File: src/rtl/alu_pkg.sv
// Opcode encodings shared by the operand issue stage and the ALU select decode.
package alu_pkg;

    typedef logic [1:0] alu_op_t;

    localparam alu_op_t OP_ADD = 2'b00;
    localparam alu_op_t OP_SUB = 2'b01;
    localparam alu_op_t OP_AND = 2'b10;
    localparam alu_op_t OP_OR  = 2'b11;

    localparam int OP_W = $bits(alu_op_t);

endpackage

File: src/rtl/alu_operand_issue_if.sv
// Host-side and ALU-side handshake bundle of the operand issue stage.
interface alu_operand_issue_if
    import alu_pkg::*;
#(
    parameter int WIDTH = 4,
    parameter int DEPTH = 4
);
    localparam int ADDR_W = $clog2(DEPTH);

    logic             i_VALID;
    logic             o_READY;
    logic [WIDTH-1:0] i_A;
    logic [WIDTH-1:0] i_B;
    alu_op_t          i_OP;

    logic             o_VALID;
    logic             i_READY;
    logic [WIDTH-1:0] o_A;
    logic [WIDTH-1:0] o_B;
    alu_op_t          o_SEL;
    logic [ADDR_W:0]  o_LEVEL;

    modport slave (
        input  i_VALID, i_A, i_B, i_OP, i_READY,
        output o_READY, o_VALID, o_A, o_B, o_SEL, o_LEVEL
    );

    modport master (
        output i_VALID, i_A, i_B, i_OP, i_READY,
        input  o_READY, o_VALID, o_A, o_B, o_SEL, o_LEVEL
    );

endinterface

File: src/rtl/alu_operand_issue_fifo.sv
// First-word-fall-through FIFO; head is read straight from storage, no write-to-read bypass.
module sync_fifo_fwft #(
    parameter int WIDTH_D = 10,
    parameter int DEPTH   = 4
) (
    input  logic                     clk,
    input  logic                     rst,
    input  logic                     flush,
    input  logic                     wr_valid,
    output logic                     wr_ready,
    input  logic [WIDTH_D-1:0]       wr_data,
    output logic                     rd_valid,
    input  logic                     rd_ready,
    output logic [WIDTH_D-1:0]       rd_data,
    output logic [$clog2(DEPTH):0]   level
);
    localparam int ADDR_W = $clog2(DEPTH);
    localparam logic [ADDR_W:0] FULL_CNT = (ADDR_W+1)'(DEPTH);

    logic [WIDTH_D-1:0] mem [DEPTH];
    logic [ADDR_W-1:0]  wr_ptr;
    logic [ADDR_W-1:0]  rd_ptr;
    logic [ADDR_W:0]    count;
    logic               full;
    logic               empty;
    logic               push;
    logic               pop;

    assign full  = (count == FULL_CNT);
    assign empty = (count == '0);
    // Acceptance looks only at registered occupancy, so a same-cycle pop never frees a slot.
    assign push  = wr_valid && !full;
    assign pop   = rd_ready && !empty;

    always_ff @(posedge clk) begin
        if (rst) begin
            wr_ptr <= '0;
            rd_ptr <= '0;
            count  <= '0;
        end else if (flush) begin
            wr_ptr <= '0;
            rd_ptr <= '0;
            count  <= '0;
        end else begin
            if (push) wr_ptr <= wr_ptr + 1'b1;
            if (pop)  rd_ptr <= rd_ptr + 1'b1;
            if (push && !pop)      count <= count + 1'b1;
            else if (pop && !push) count <= count - 1'b1;
        end
    end

    always_ff @(posedge clk) begin
        if (push && !rst && !flush) mem[wr_ptr] <= wr_data;
    end

    assign wr_ready = !full;
    assign rd_valid = !empty;
    assign rd_data  = mem[rd_ptr];
    assign level    = count;

endmodule

File: src/rtl/alu_operand_issue.sv
// Operand/opcode issue stage: buffers {OP, A, B} triples and presents them in order to the ALU.
module alu_operand_issue
    import alu_pkg::*;
#(
    parameter int WIDTH = 4,
    parameter int DEPTH = 4
) (
    input  logic               i_CLK,
    input  logic               i_RST,
    input  logic               i_FLUSH,
    alu_operand_issue_if.slave bus
);
    localparam int ADDR_W  = $clog2(DEPTH);
    localparam int WIDTH_D = 2*WIDTH + OP_W;

    logic [WIDTH_D-1:0] wr_word;
    logic [WIDTH_D-1:0] head;
    logic               head_valid;
    logic [ADDR_W:0]    level;

    assign wr_word = {bus.i_OP, bus.i_A, bus.i_B};

    sync_fifo_fwft #(
        .WIDTH_D (WIDTH_D),
        .DEPTH   (DEPTH)
    ) u_fifo (
        .clk      (i_CLK),
        .rst      (i_RST),
        .flush    (i_FLUSH),
        .wr_valid (bus.i_VALID),
        .wr_ready (bus.o_READY),
        .wr_data  (wr_word),
        .rd_valid (head_valid),
        .rd_ready (bus.i_READY),
        .rd_data  (head),
        .level    (level)
    );

    // Storage is not reset, so stale words are masked off whenever the FIFO is empty.
    assign bus.o_VALID = head_valid;
    assign bus.o_SEL   = head_valid ? alu_op_t'(head[WIDTH_D-1 -: OP_W]) : OP_ADD;
    assign bus.o_A     = head_valid ? head[2*WIDTH-1 -: WIDTH] : '0;
    assign bus.o_B     = head_valid ? head[WIDTH-1:0] : '0;
    assign bus.o_LEVEL = level;

endmodule

File: src/flat_wrapper.sv
// flat-port wrapper written by rule: the top's interface ports become plain ports
module alu_operand_issue_flat import alu_pkg::*;
#(
    parameter int WIDTH = 4,
    parameter int DEPTH = 4
)
  (i_CLK, i_RST, i_FLUSH, bus_i_VALID, bus_i_A, bus_i_B, bus_i_OP, bus_i_READY, bus_o_READY, bus_o_VALID, bus_o_A, bus_o_B, bus_o_SEL, bus_o_LEVEL);
  alu_operand_issue_if #(.WIDTH(WIDTH), .DEPTH(DEPTH)) bus_i ();
  input  logic i_CLK;
  input  logic i_RST;
  input  logic i_FLUSH;
  input wire logic [$bits(bus_i.i_VALID)-1:0] bus_i_VALID;
  input wire logic [$bits(bus_i.i_A)-1:0] bus_i_A;
  input wire logic [$bits(bus_i.i_B)-1:0] bus_i_B;
  input wire logic [$bits(bus_i.i_OP)-1:0] bus_i_OP;
  input wire logic [$bits(bus_i.i_READY)-1:0] bus_i_READY;
  output wire logic [$bits(bus_i.o_READY)-1:0] bus_o_READY;
  output wire logic [$bits(bus_i.o_VALID)-1:0] bus_o_VALID;
  output wire logic [$bits(bus_i.o_A)-1:0] bus_o_A;
  output wire logic [$bits(bus_i.o_B)-1:0] bus_o_B;
  output wire logic [$bits(bus_i.o_SEL)-1:0] bus_o_SEL;
  output wire logic [$bits(bus_i.o_LEVEL)-1:0] bus_o_LEVEL;
  assign bus_i.i_VALID = bus_i_VALID;
  assign bus_i.i_A = bus_i_A;
  assign bus_i.i_B = bus_i_B;
  assign bus_i.i_OP = bus_i_OP;
  assign bus_i.i_READY = bus_i_READY;
  assign bus_o_READY = bus_i.o_READY;
  assign bus_o_VALID = bus_i.o_VALID;
  assign bus_o_A = bus_i.o_A;
  assign bus_o_B = bus_i.o_B;
  assign bus_o_SEL = bus_i.o_SEL;
  assign bus_o_LEVEL = bus_i.o_LEVEL;
  alu_operand_issue #(.WIDTH(WIDTH), .DEPTH(DEPTH)) u_core (.i_CLK(i_CLK), .i_RST(i_RST), .i_FLUSH(i_FLUSH), .bus(bus_i));
endmodule
File: config.mk
export PLATFORM = asap7
export DESIGN_NAME = alu_operand_issue_flat
export DESIGN_NICKNAME = d
export VERILOG_FILES = /design/src/rtl/alu_pkg.sv /design/src/rtl/alu_operand_issue_if.sv /design/src/rtl/alu_operand_issue_fifo.sv /design/src/rtl/alu_operand_issue.sv /design/src/flat_wrapper.sv
export SDC_FILE = /design/constraint.sdc
export NUM_CORES = 1
export LEC_CHECK = 0
export BUFFER_PORTS_ARGS = -buffer_cell BUFx2_ASAP7_75t_R
export CAP_MARGIN = 10
export CORE_MARGIN = 0.5
export CORE_UTILIZATION = 55
export CORNER = BC
export CTS_CLUSTER_DIAMETER = 20
export DETAILED_ROUTE_END_ITERATION = 8
export PLACE_DENSITY_LB_ADDON = 0.12
export SLEW_MARGIN = 10
export SYNTH_ARGS = -nofsm -noshare
export SYNTH_HDL_FRONTEND = slang
export SYNTH_SLANG_ARGS = --single-unit
File: constraint.sdc
# times in ps, capacitances in fF
create_clock -name i_CLK -period 367 [get_ports i_CLK]
set_clock_uncertainty 20 [all_clocks]
set_input_delay 18.35 -clock i_CLK [delete_from_list [all_inputs] [get_ports i_CLK]]
set_output_delay 18.35 -clock i_CLK [all_outputs]
set_load 5 [all_outputs]
==> flow_metrics.tcl, run 1 <==
set metrics [dict create \
    status "completed" \
    fin_hold_ws_ps 1.025 \
    leakagePower_uw 0.02500 \
    clock_sinks 49 \
    ff2ff_setup_slack_ps 143 \
    end_kind "output pin" \
    die-area_um2 79.76 \
    grt-ovfl-total 0 \
    netlist_instances 283 \
    hp-class "input port to register" \
    drt-initial-drc-count 27 \
    totalWireLength_um 594 \
    switchingPower_uw 115.4 \
    netlist_top_cells_area "DFFHQNx1, AND3x1, OA211x2, AO21x1, INVx1" \
    tightest_slew_ps 99.67 \
    start_util_pct 56.05 \
    swShare_pct 27.08 \
    num_vias 2433 \
    dp_hpwl_um 400.4 \
    min_period_over_period_pct 69.26 \
    pin_count 30 \
    power_density_nw_per_um2 10860 \
    synth_top_cell_area_share_pct 41.30 \
    synthDistinctLibCells 22 \
    die_height_um 8.931 \
    worstSkewPairLatency_ps 42 \
    cts_tree "built" \
    place_area_um2 36.51 \
    rows 29 \
    async_flop_share_pct 0 \
    synthSimpleGateAreaFrac_pct 21.07 \
    use_m2_pct 23.06 \
    crit_type "register to output pin" \
    maxCapViolations 0 \
    gp_congestion 0.5182 \
    synth_fa_ha_area_share_pct 0 \
    period_minus_slack_ps 254.2 \
    finalPower_uw 426.1 \
    finalSetupViolCount 0 \
    yosys_warnings 1 \
    synth-main-ff-cell "DFFHQNx1" \
    core-area_um2 61.73 \
    cellInternalPower_uw 310.7 \
    vias_per_cell 6.238 \
    yosysTopAreaCell "DFFHQNx1" \
    ant_nets 0 \
    fin_nets 346 \
    worstPathRequired_ps 329 \
    final_hold_viol_count 0 \
    postLayoutCellArea_um2 39.25 \
    grt_pass1_vias 2226 \
    ir_worst_vdd_v 0.002211 \
    synth_comb_area_leader "compound AO/OA/AOI/OAI gates" \
    h-tree-depth 2 \
    track_usage_pct 9.718 \
    avgSynthCellArea_um2 0.1223 \
    grt-busiest-layer "M2" \
    post-route-util_pct 63.58 \
    m3_usage_pct 19.46 \
    cts_buffer_depth 2 \
    synth_nets 298 \
    synthXorXnorAreaFrac_pct 0.9271 \
    use_m4_pct 2.368 \
    pwr-share-comb_pct 19.7 \
    grt_max_degree 41 \
    max_slew_margin_pct 68.85 \
    timing.setup.tns_ps 0 \
    p_seq_share_pct 57.9 \
    synth-compound-area-share_pct 24.65 \
    synthesis.area_um2 34.60 \
    drive_gt1_share_pct 39.76 \
    drc 0 \
    area_growth_syn_to_layout_pct 13.44 \
    max_freq_mhz 3934 \
    path_max_fanout 11 \
    rsz0062_at_grt "false" \
    diodes 0 \
    synth_seq_area_share_pct 41.30 \
    drv_slew 0 \
    cts_root_buffer "BUFx2" \
    ctsResizeCount 0 \
    clkPwrFrac_pct 22.4 \
    cts_buffers 5 \
    io_buffers 29 \
    cts.clk_slew.worst_paths_ps 31 \
    routedWlPerCell_um 1.523 \
    yosys_register_bits 49 \
    grt_pass1_wl_um 972 \
    worstPathArrival_ps 216 \
    cp-start-kind "register" \
    first_pass_iters 3 \
    die_w_um 8.931 \
]
[sequential cells by signal (all words and copies together), names as in the netlist, named ones only]
signal	count
u_core.u_fifo.level	3
u_core.u_fifo.mem	40
u_core.u_fifo.rd_ptr	2
u_core.u_fifo.wr_ptr	2
[final cells by class]
cell class | instances | area [µm²]
sequential | 49 | 14.29
multi-input combinational | 166 | 16.14
timing repair buffer | 59 | 4.316
clock inverter | 1 | 0.07290
clock buffer | 7 | 0.5540
fill | 364 | 22.48
tap | 58 | 1.691
inverter | 50 | 2.187
[power groups by stage]
stage	clock network, µW	registers [µW]	logic, µW
2_1_floorplan	0	253	69.0
3_3_place_gp	0	255	77.0
3_5_place_dp	0	255	77.4
4_1_cts	96.0	247	84.0
5_1_grt	101	248	88.0
6_report	95.5	247	83.9
[cells in the final DEF (no fill, tap or decap)]
cell type,count
OR3x1,4
BUFx4f,1
NOR2x1,2
XOR2x2,1
OAI21x1,3
XNOR2x2,1
BUFx3,1
OR2x2,1
OA211x2,23
NAND2x1,23
OR2x4,1
AOI22x1,1
INVx3,1
AO21x1,25
INVx1,50
AND2x2,4
BUFx2,64
AO21x2,18
NAND2x2,3
DFFHQNx1,49
AND3x1,43
OA21x2,13
[worst max-delay path: stages (launching register included)]
cell      delay (ps)
DFFHQNx1          62
INVx1             33
OA211x2           40
OA21x2            18
BUFx2             19
[per-layer routing]
| metal | part of all wire, % | routed length (µm) | vias to the layer above |
|---|---|---|---|
| M7 | 0 | 0 | - |
| M6 | 0 | 0 | 0 |
| M5 | 1.5 | 9 | 0 |
| M4 | 7.7 | 46 | 14 |
| M3 | 49 | 293 | 124 |
| M2 | 41 | 244 | 1265 |
| M1 | - | - | 1030 |
[cell usage after synthesis (2+ instances only)]
| library cell | n |
|---|---|
| BUFx2 | 8 |
| INVx1 | 50 |
| OAI21x1 | 3 |
| DFFHQNx1 | 49 |
| AO21x2 | 18 |
| NAND2x1 | 23 |
| OA211x2 | 23 |
| NOR2x1 | 2 |
| BUFx12f | 2 |
| OA21x2 | 13 |
| AND3x1 | 43 |
| AND2x2 | 4 |
| BUFx3 | 5 |
| NAND2x2 | 3 |
| AO21x1 | 25 |
| OR3x1 | 4 |
| BUFx6f | 3 |
[cell families (layout without fill, tap and decap cells)]
kind of cell           Yosys count  count (layout)
AO/OA/AOI/OAI                   83              83
buffers and inverters           68             117
flip-flops                      49              49
AND/OR/NAND/NOR                 81              81
XOR/XNOR                         2               2
[timing repair]
action	in CTS	in global routing
hold buffers	29	0
setup buffers	0	0
hold endpoints to repair	48	0
[metrics by stage]
stage | instances | worst slack, ps
floorplan | 283 | 182.4
global placement | 353 | 152.0
detailed placement | 353 | 150.0
CTS | 390 | 112.4
global route | 390 | 102.9
finish | 390 | 112.8
[path summary, 6_finish.rpt]
kind / depth (start not counted) / start / endpoint
worst max-delay path: 4 / register / bus_o_SEL[0]
worst min-delay path: 5 / bus_i_READY / register
worst max register to register: 5 / u_core.u_fifo.level[0]$_SDFFE_PP0P_ / u_core.u_fifo.mem[3][3]$_DFFE_PP_
worst min register to register: 2 / u_core.u_fifo.mem[2][4]$_DFFE_PP_ / u_core.u_fifo.mem[2][4]$_DFFE_PP_
No activity file was read; power rests on OpenSTA's default activity.
==> run 2, diff against run 1 <==
--- a/config.mk
+++ b/config.mk
@@ -8,7 +8,7 @@
 export BUFFER_PORTS_ARGS = -buffer_cell BUFx2_ASAP7_75t_R
 export CAP_MARGIN = 10
 export CORE_MARGIN = 0.5
-export CORE_UTILIZATION = 55
+export CORE_UTILIZATION = 53
 export CORNER = BC
 export CTS_CLUSTER_DIAMETER = 20
 export DETAILED_ROUTE_END_ITERATION = 8
==> constraint.sdc (replaced) <==
# times in ps, capacitances in fF
create_clock -name i_CLK -period 204 [get_ports i_CLK]
set_clock_uncertainty 20 [all_clocks]
set_input_delay 10.2 -clock i_CLK [delete_from_list [all_inputs] [get_ports i_CLK]]
set_output_delay 10.2 -clock i_CLK [all_outputs]
set_load 5 [all_outputs]
==> flow_metrics.tcl, run 2 (synthesis gave the netlist of run 1 again) <==
set metrics [dict create \
    finalPower_uw 845.1 \
    worstPathArrival_ps 187 \
    diodes 0 \
    worstReg2RegEnd "u_core.u_fifo.mem[2][1]$_DFFE_PP_" \
    ff2ff_setup_slack_ps 4 \
    core-area_um2 62.58 \
    cts_root_buffer "BUFx2" \
    min_period_over_period_pct 106.6 \
    cts_buffer_depth 2 \
    pin_count 30 \
    clock_sinks 49 \
    hp-class "input port to register" \
    largest_register_ffs 40 \
    cp-start-kind "register" \
    start_util_pct 55.29 \
    totalWireLength_um 699 \
    die_height_um 9.079 \
    drv_slew 0 \
    crit_type "register to output pin" \
    num_vias 2747 \
    most-common-layout-cells "BUFx2, INVx1, DFFHQNx1" \
    end_kind "output pin" \
    path_delay_family "flip-flops" \
    gp_congestion 0.5196 \
    status "finished, violations left" \
    final_common_cell "BUFx2" \
    r2r-start "u_core.u_fifo.level[0]$_SDFFE_PP0P_" \
    max_freq_mhz 4599 \
    violations "negative setup slack" \
    track_usage_pct 10.76 \
    h-tree-depth 2 \
    power_density_nw_per_um2 19380 \
    cts_tree "built" \
    ir_worst_vdd_v 0.006842 \
    drive_gt1_share_pct 46.61 \
    fin_nets 383 \
    fin_ws_ps -13.43 \
    largest-register "u_core.u_fifo.mem" \
    n_fill_cell 349 \
    period_minus_slack_ps 217.4 \
    ant_nets 0 \
    maxCapViolations 0 \
    cts_buffers 5 \
    worstSkewPairLatency_ps 42 \
    max_slew_margin_pct 79.80 \
    crit_slowest_cell "DFFHQNx2" \
    routedWlPerCell_um 1.637 \
    grt_pass1_wl_um 1090 \
    min_from "i_RST" \
    area_growth_syn_to_layout_pct 26.04 \
    drt-initial-drc-count 45 \
    place_area_um2 37.73 \
    final_hold_viol_count 0 \
    dp_hpwl_um 413.6 \
    vias_per_cell 6.433 \
    tightest_slew_ps 64.63 \
    grt-ovfl-total 0 \
    rows 29 \
    drc 0 \
    postLayoutCellArea_um2 43.61 \
    cp.buffers_inverters 2 \
    worstPathCellList "BUFx4f, NAND2x1, OA211x2, OA21x2, BUFx6f" \
    io_buffers 29 \
    die-area_um2 82.43 \
    leakagePower_uw 0.03044 \
    reg2regPathDepth 7 \
    cp.depth 5 \
    first_pass_iters 2 \
    critical_path.max_stage_delay_ps 53 \
    hold_depth 6 \
    rsz0062_at_grt "true" \
    path_max_fanout 10 \
    die_w_um 9.079 \
    post-route-util_pct 69.69 \
    finalSetupViolCount 10 \
    grt_pass1_vias 2512 \
    worstPathRequired_ps 174 \
    grt_max_degree 41 \
    cts.clk_slew.worst_paths_ps 31 \
]
==> run 2: cell count changes in the layout (fill, tap and decap cells not counted), sizes merged <==
cell	delta
INV	-1
BUF	+38
==> run 2: worst max-delay path by stage <==
stage / from / end
6_report: register / bus_o_B[0]
5_1_grt: register / bus_o_B[3]
4_1_cts: register / bus_o_B[2]
3_5_place_dp: u_core.u_fifo.level[0]$_SDFFE_PP0P_ / u_core.u_fifo.mem[2][4]$_DFFE_PP_
3_3_place_gp: u_core.u_fifo.level[0]$_SDFFE_PP0P_ / u_core.u_fifo.mem[2][5]$_DFFE_PP_
2_1_floorplan: u_core.u_fifo.level[1]$_SDFFE_PP0P_ / u_core.u_fifo.mem[3][0]$_DFFE_PP_
==> run 2: where the power goes <==
group	switching, µW	internal (µW)	leakage, µW
combinational	71.2	99.8	0.0217
clock	120	111	0.000761
sequential	23.5	419	0.00799
total	215	630	0.0304
==> run 2: worst register-to-register path: stages, from the launching register on <==
cell	delay, ps
DFFHQNx1	43
BUFx3	19
NAND2x2	10
OA211x2	34
BUFx3	23
AND3x1	19
BUFx2	13
AO21x1	10
==> run 2: metrics by stage <==
| stage | setup TNS (ps) | hold WS, ps | std cells | worst slack, ps |
|---|---|---|---|---|
| after floorplan | 0 | -4.228 | 283 | 19.41 |
| after global placement | 0 | 10.70 | 365 | 20.44 |
| after detailed placement | 0 | 11.33 | 365 | 17.52 |
| after CTS | -79.63 | 2.675 | 425 | -10.19 |
| after global routing | -175.9 | 3.921 | 427 | -18.93 |
| final | -122.3 | 2.801 | 427 | -13.43 |
==> run 2: timing repair <==
action                                 in CTS  in global routing
setup buffers                               3                  0
cloned                                      0                  2
setup endpoints to repair                  11                 10
hold buffers                               49                  0
gates resized for setup                    34                  4
pin swaps                                   1                  0
endpoints found under the hold margin      48                  0
==> run 2: final cells by class <==
type	instances	area [µm²]	share of cell area, %
flip-flops and latches	49	14.30	32.80
clock buffers	8	0.9477	2.173
well taps	58	1.691	3.878
repair buffers	96	8.311	19.06
inverters	50	2.216	5.082
multi-input cells	166	16.14	37.01
==> run 2: metal layers <==
| layer | track usage [%] | vias up | routed length [µm] |
|---|---|---|---|
| M1 | - | 1104 | - |
| M2 | 23.61 | 1467 | 264 |
| M3 | 23.67 | 159 | 366 |
| M4 | 2.334 | 17 | 56 |
| M5 | 2.107 | 0 | 12 |
| M6 | 0 | 0 | 0 |
| M7 | 0 | - | 0 |
==> run 3, diff against run 2 <==
--- a/config.mk
+++ b/config.mk
@@ -8,8 +8,9 @@
 export BUFFER_PORTS_ARGS = -buffer_cell BUFx2_ASAP7_75t_R
 export CAP_MARGIN = 10
 export CORE_MARGIN = 0.5
-export CORE_UTILIZATION = 53
+export CORE_UTILIZATION = 54
 export CORNER = BC
+export CTS_BUF_LIST = BUFx8_ASAP7_75t_R
 export CTS_CLUSTER_DIAMETER = 20
 export DETAILED_ROUTE_END_ITERATION = 8
 export PLACE_DENSITY_LB_ADDON = 0.12
==> constraint.sdc (replaced) <==
# times in ps, capacitances in fF
create_clock -name i_CLK -period 200 [get_ports i_CLK]
set_clock_uncertainty 20 [all_clocks]
set_input_delay 10 -clock i_CLK [delete_from_list [all_inputs] [get_ports i_CLK]]
set_output_delay 10 -clock i_CLK [all_outputs]
set_load 5 [all_outputs]
==> flow_metrics.tcl, run 3 (synthesis gave the netlist of run 1 again) <==
set metrics [dict create \
    min_period_over_period_pct 104.4 \
    diodes 0 \
    fin_hold_ws_ps -0.4217 \
    dp_hpwl_um 411.1 \
    cp.buffers_inverters 2 \
    multi_input_area_um2 16.14 \
    cp-start-kind "register" \
    largest-register "u_core.u_fifo.mem" \
    first_pass_iters 4 \
    timing.setup.tns_ps -76.46 \
    switchingPower_uw 219.3 \
    grt-ovfl-total 0 \
    postLayoutCellArea_um2 41.82 \
    grt_pass1_vias 2378 \
    clock_sinks 49 \
    grt_max_degree 41 \
    max_freq_mhz 4790 \
    critical_path.max_stage_delay_ps 49 \
    cts_buffers 5 \
    place_area_um2 37.67 \
    ir_worst_vdd_v 0.006737 \
    tightest_slew_ps 67.78 \
    drt-initial-drc-count 55 \
    rsz0062_at_grt "true" \
    worstSkewPairLatency_ps 37 \
    swShare_pct 25.38 \
    grt_pass1_wl_um 1039 \
    die_w_um 9.004 \
    cts_buffer_depth 2 \
    pwr-share-comb_pct 19.3 \
    rows 29 \
    dpl.cell_count 365 \
    vias_per_cell 6.432 \
    fin_ws_ps -8.783 \
    die_height_um 9.004 \
    drive_gt1_share_pct 42.03 \
    seq_area_um2 14.30 \
    leakagePower_uw 0.02887 \
    fin_nets 359 \
    start_util_pct 55.66 \
    clkPwrFrac_pct 28.2 \
    worstPathCellList "BUFx10, NAND2x1, OA211x2, OA21x2, BUFx6f" \
    finalSetupViolCount 10 \
    stdcell_count 403 \
    gp_congestion 0.5264 \
    cts.clk_slew.worst_paths_ps 15 \
    max_slew_margin_pct 78.82 \
    core-area_um2 62.15 \
    area_growth_syn_to_layout_pct 20.86 \
    totalWireLength_um 656 \
    die-area_um2 81.07 \
    drc 0 \
    io_buffers 29 \
    ant_nets 0 \
    end_kind "output pin" \
    n_fill_cell 357 \
    worstPathArrival_ps 179 \
    p_seq_share_pct 52.5 \
    pin_count 30 \
    period_minus_slack_ps 208.8 \
    maxCapViolations 0 \
    crit_type "register to output pin" \
    path_delay_family "flip-flops" \
    cts_tree "built" \
    worstPathRequired_ps 170 \
    track_usage_pct 10.27 \
    status "finished, violations left" \
    hp-class "input port to register" \
    crit_slowest_cell "DFFHQNx2" \
    path_max_fanout 10 \
    cellInternalPower_uw 644.8 \
    power_density_nw_per_um2 20660 \
    most-common-layout-cells "INVx1, DFFHQNx1, BUFx2" \
    routedWlPerCell_um 1.628 \
    drv_slew 0 \
    cts_setup_buffers 0 \
    final_hold_viol_count 2 \
    final_common_cell "INVx1" \
    cts_root_buffer "BUFx8" \
    violations "negative hold slack, negative setup slack" \
    largest_register_ffs 40 \
    pre_cts_slack_ps 19.80 \
    h-tree-depth 2 \
    num_vias 2592 \
]
## run 3: cell types whose count changed in the layout (fill, tap and decap cells not counted), sizes merged
cell and delta:
INV +3, BUF -27
## run 3: cell type report
class	count	share of cell area, %
timing repair buffer	72	15.38
clock inverter	3	0.4184
tap	58	4.045
multi-input combinational	166	38.60
sequential	49	34.21
clock buffer	5	2.092
inverter	50	5.265
## run 3: power by group through the flow
stage,Combinational [µW],Clock (µW),Sequential [µW]
2_1_floorplan,127,0,464
3_3_place_gp,148,0,466
3_5_place_dp,148,0,466
4_1_cts,166,244,454
5_1_grt,174,254,456
6_report,167,243,454
## run 3: per-stage QoR
step / util (%) / total power [µW]
global route: 67.28 / 883.5
global placement: 60.61 / 613.9
floorplan: - / 590.6
finish: 67.28 / 864.1
detailed placement: 60.61 / 614.3
CTS: 66.88 / 864.7
## run 3: final timing paths
check / from / end / slack (ps) / cells after the start
max reg2reg: u_core.u_fifo.level[1]$_SDFFE_PP0P_ / u_core.u_fifo.mem[3][3]$_DFFE_PP_ / 13 / 6
max: register / bus_o_B[0] / -9 / 5
min: bus_i_A[3] / u_core.u_fifo.mem[2][7]$_DFFE_PP_ / -0.4 / 5
min reg2reg: u_core.u_fifo.mem[2][5]$_DFFE_PP_ / u_core.u_fifo.mem[2][5]$_DFFE_PP_ / 25 / 2
## run 3: worst reg2reg max path: stages (launching register included)
cell      delay [ps]
DFFHQNx1          46
NAND2x2           17
OA211x2           32
BUFx6f            22
AO21x1            17
OA21x2            16
BUFx2             13
## run 3: repair_timing
item                                    CTS  global route
endpoints found under the hold margin    48             0
endpoints found under the setup margin   11            10
pin swaps                                 1             0
cloned                                    0             2
gates resized for setup                  33             3
hold buffers                             28             0
## run 3: layer usage
metal / global-route usage (%) / vias to the layer above / wire length (µm)
M7: 0 / - / 0
M6: 0 / 0 / 0
M5: 1.905 / 0 / 8
M4: 2.508 / 21 / 50
M3: 21.64 / 141 / 336
M2: 23.62 / 1374 / 260
M1: - / 1056 / -
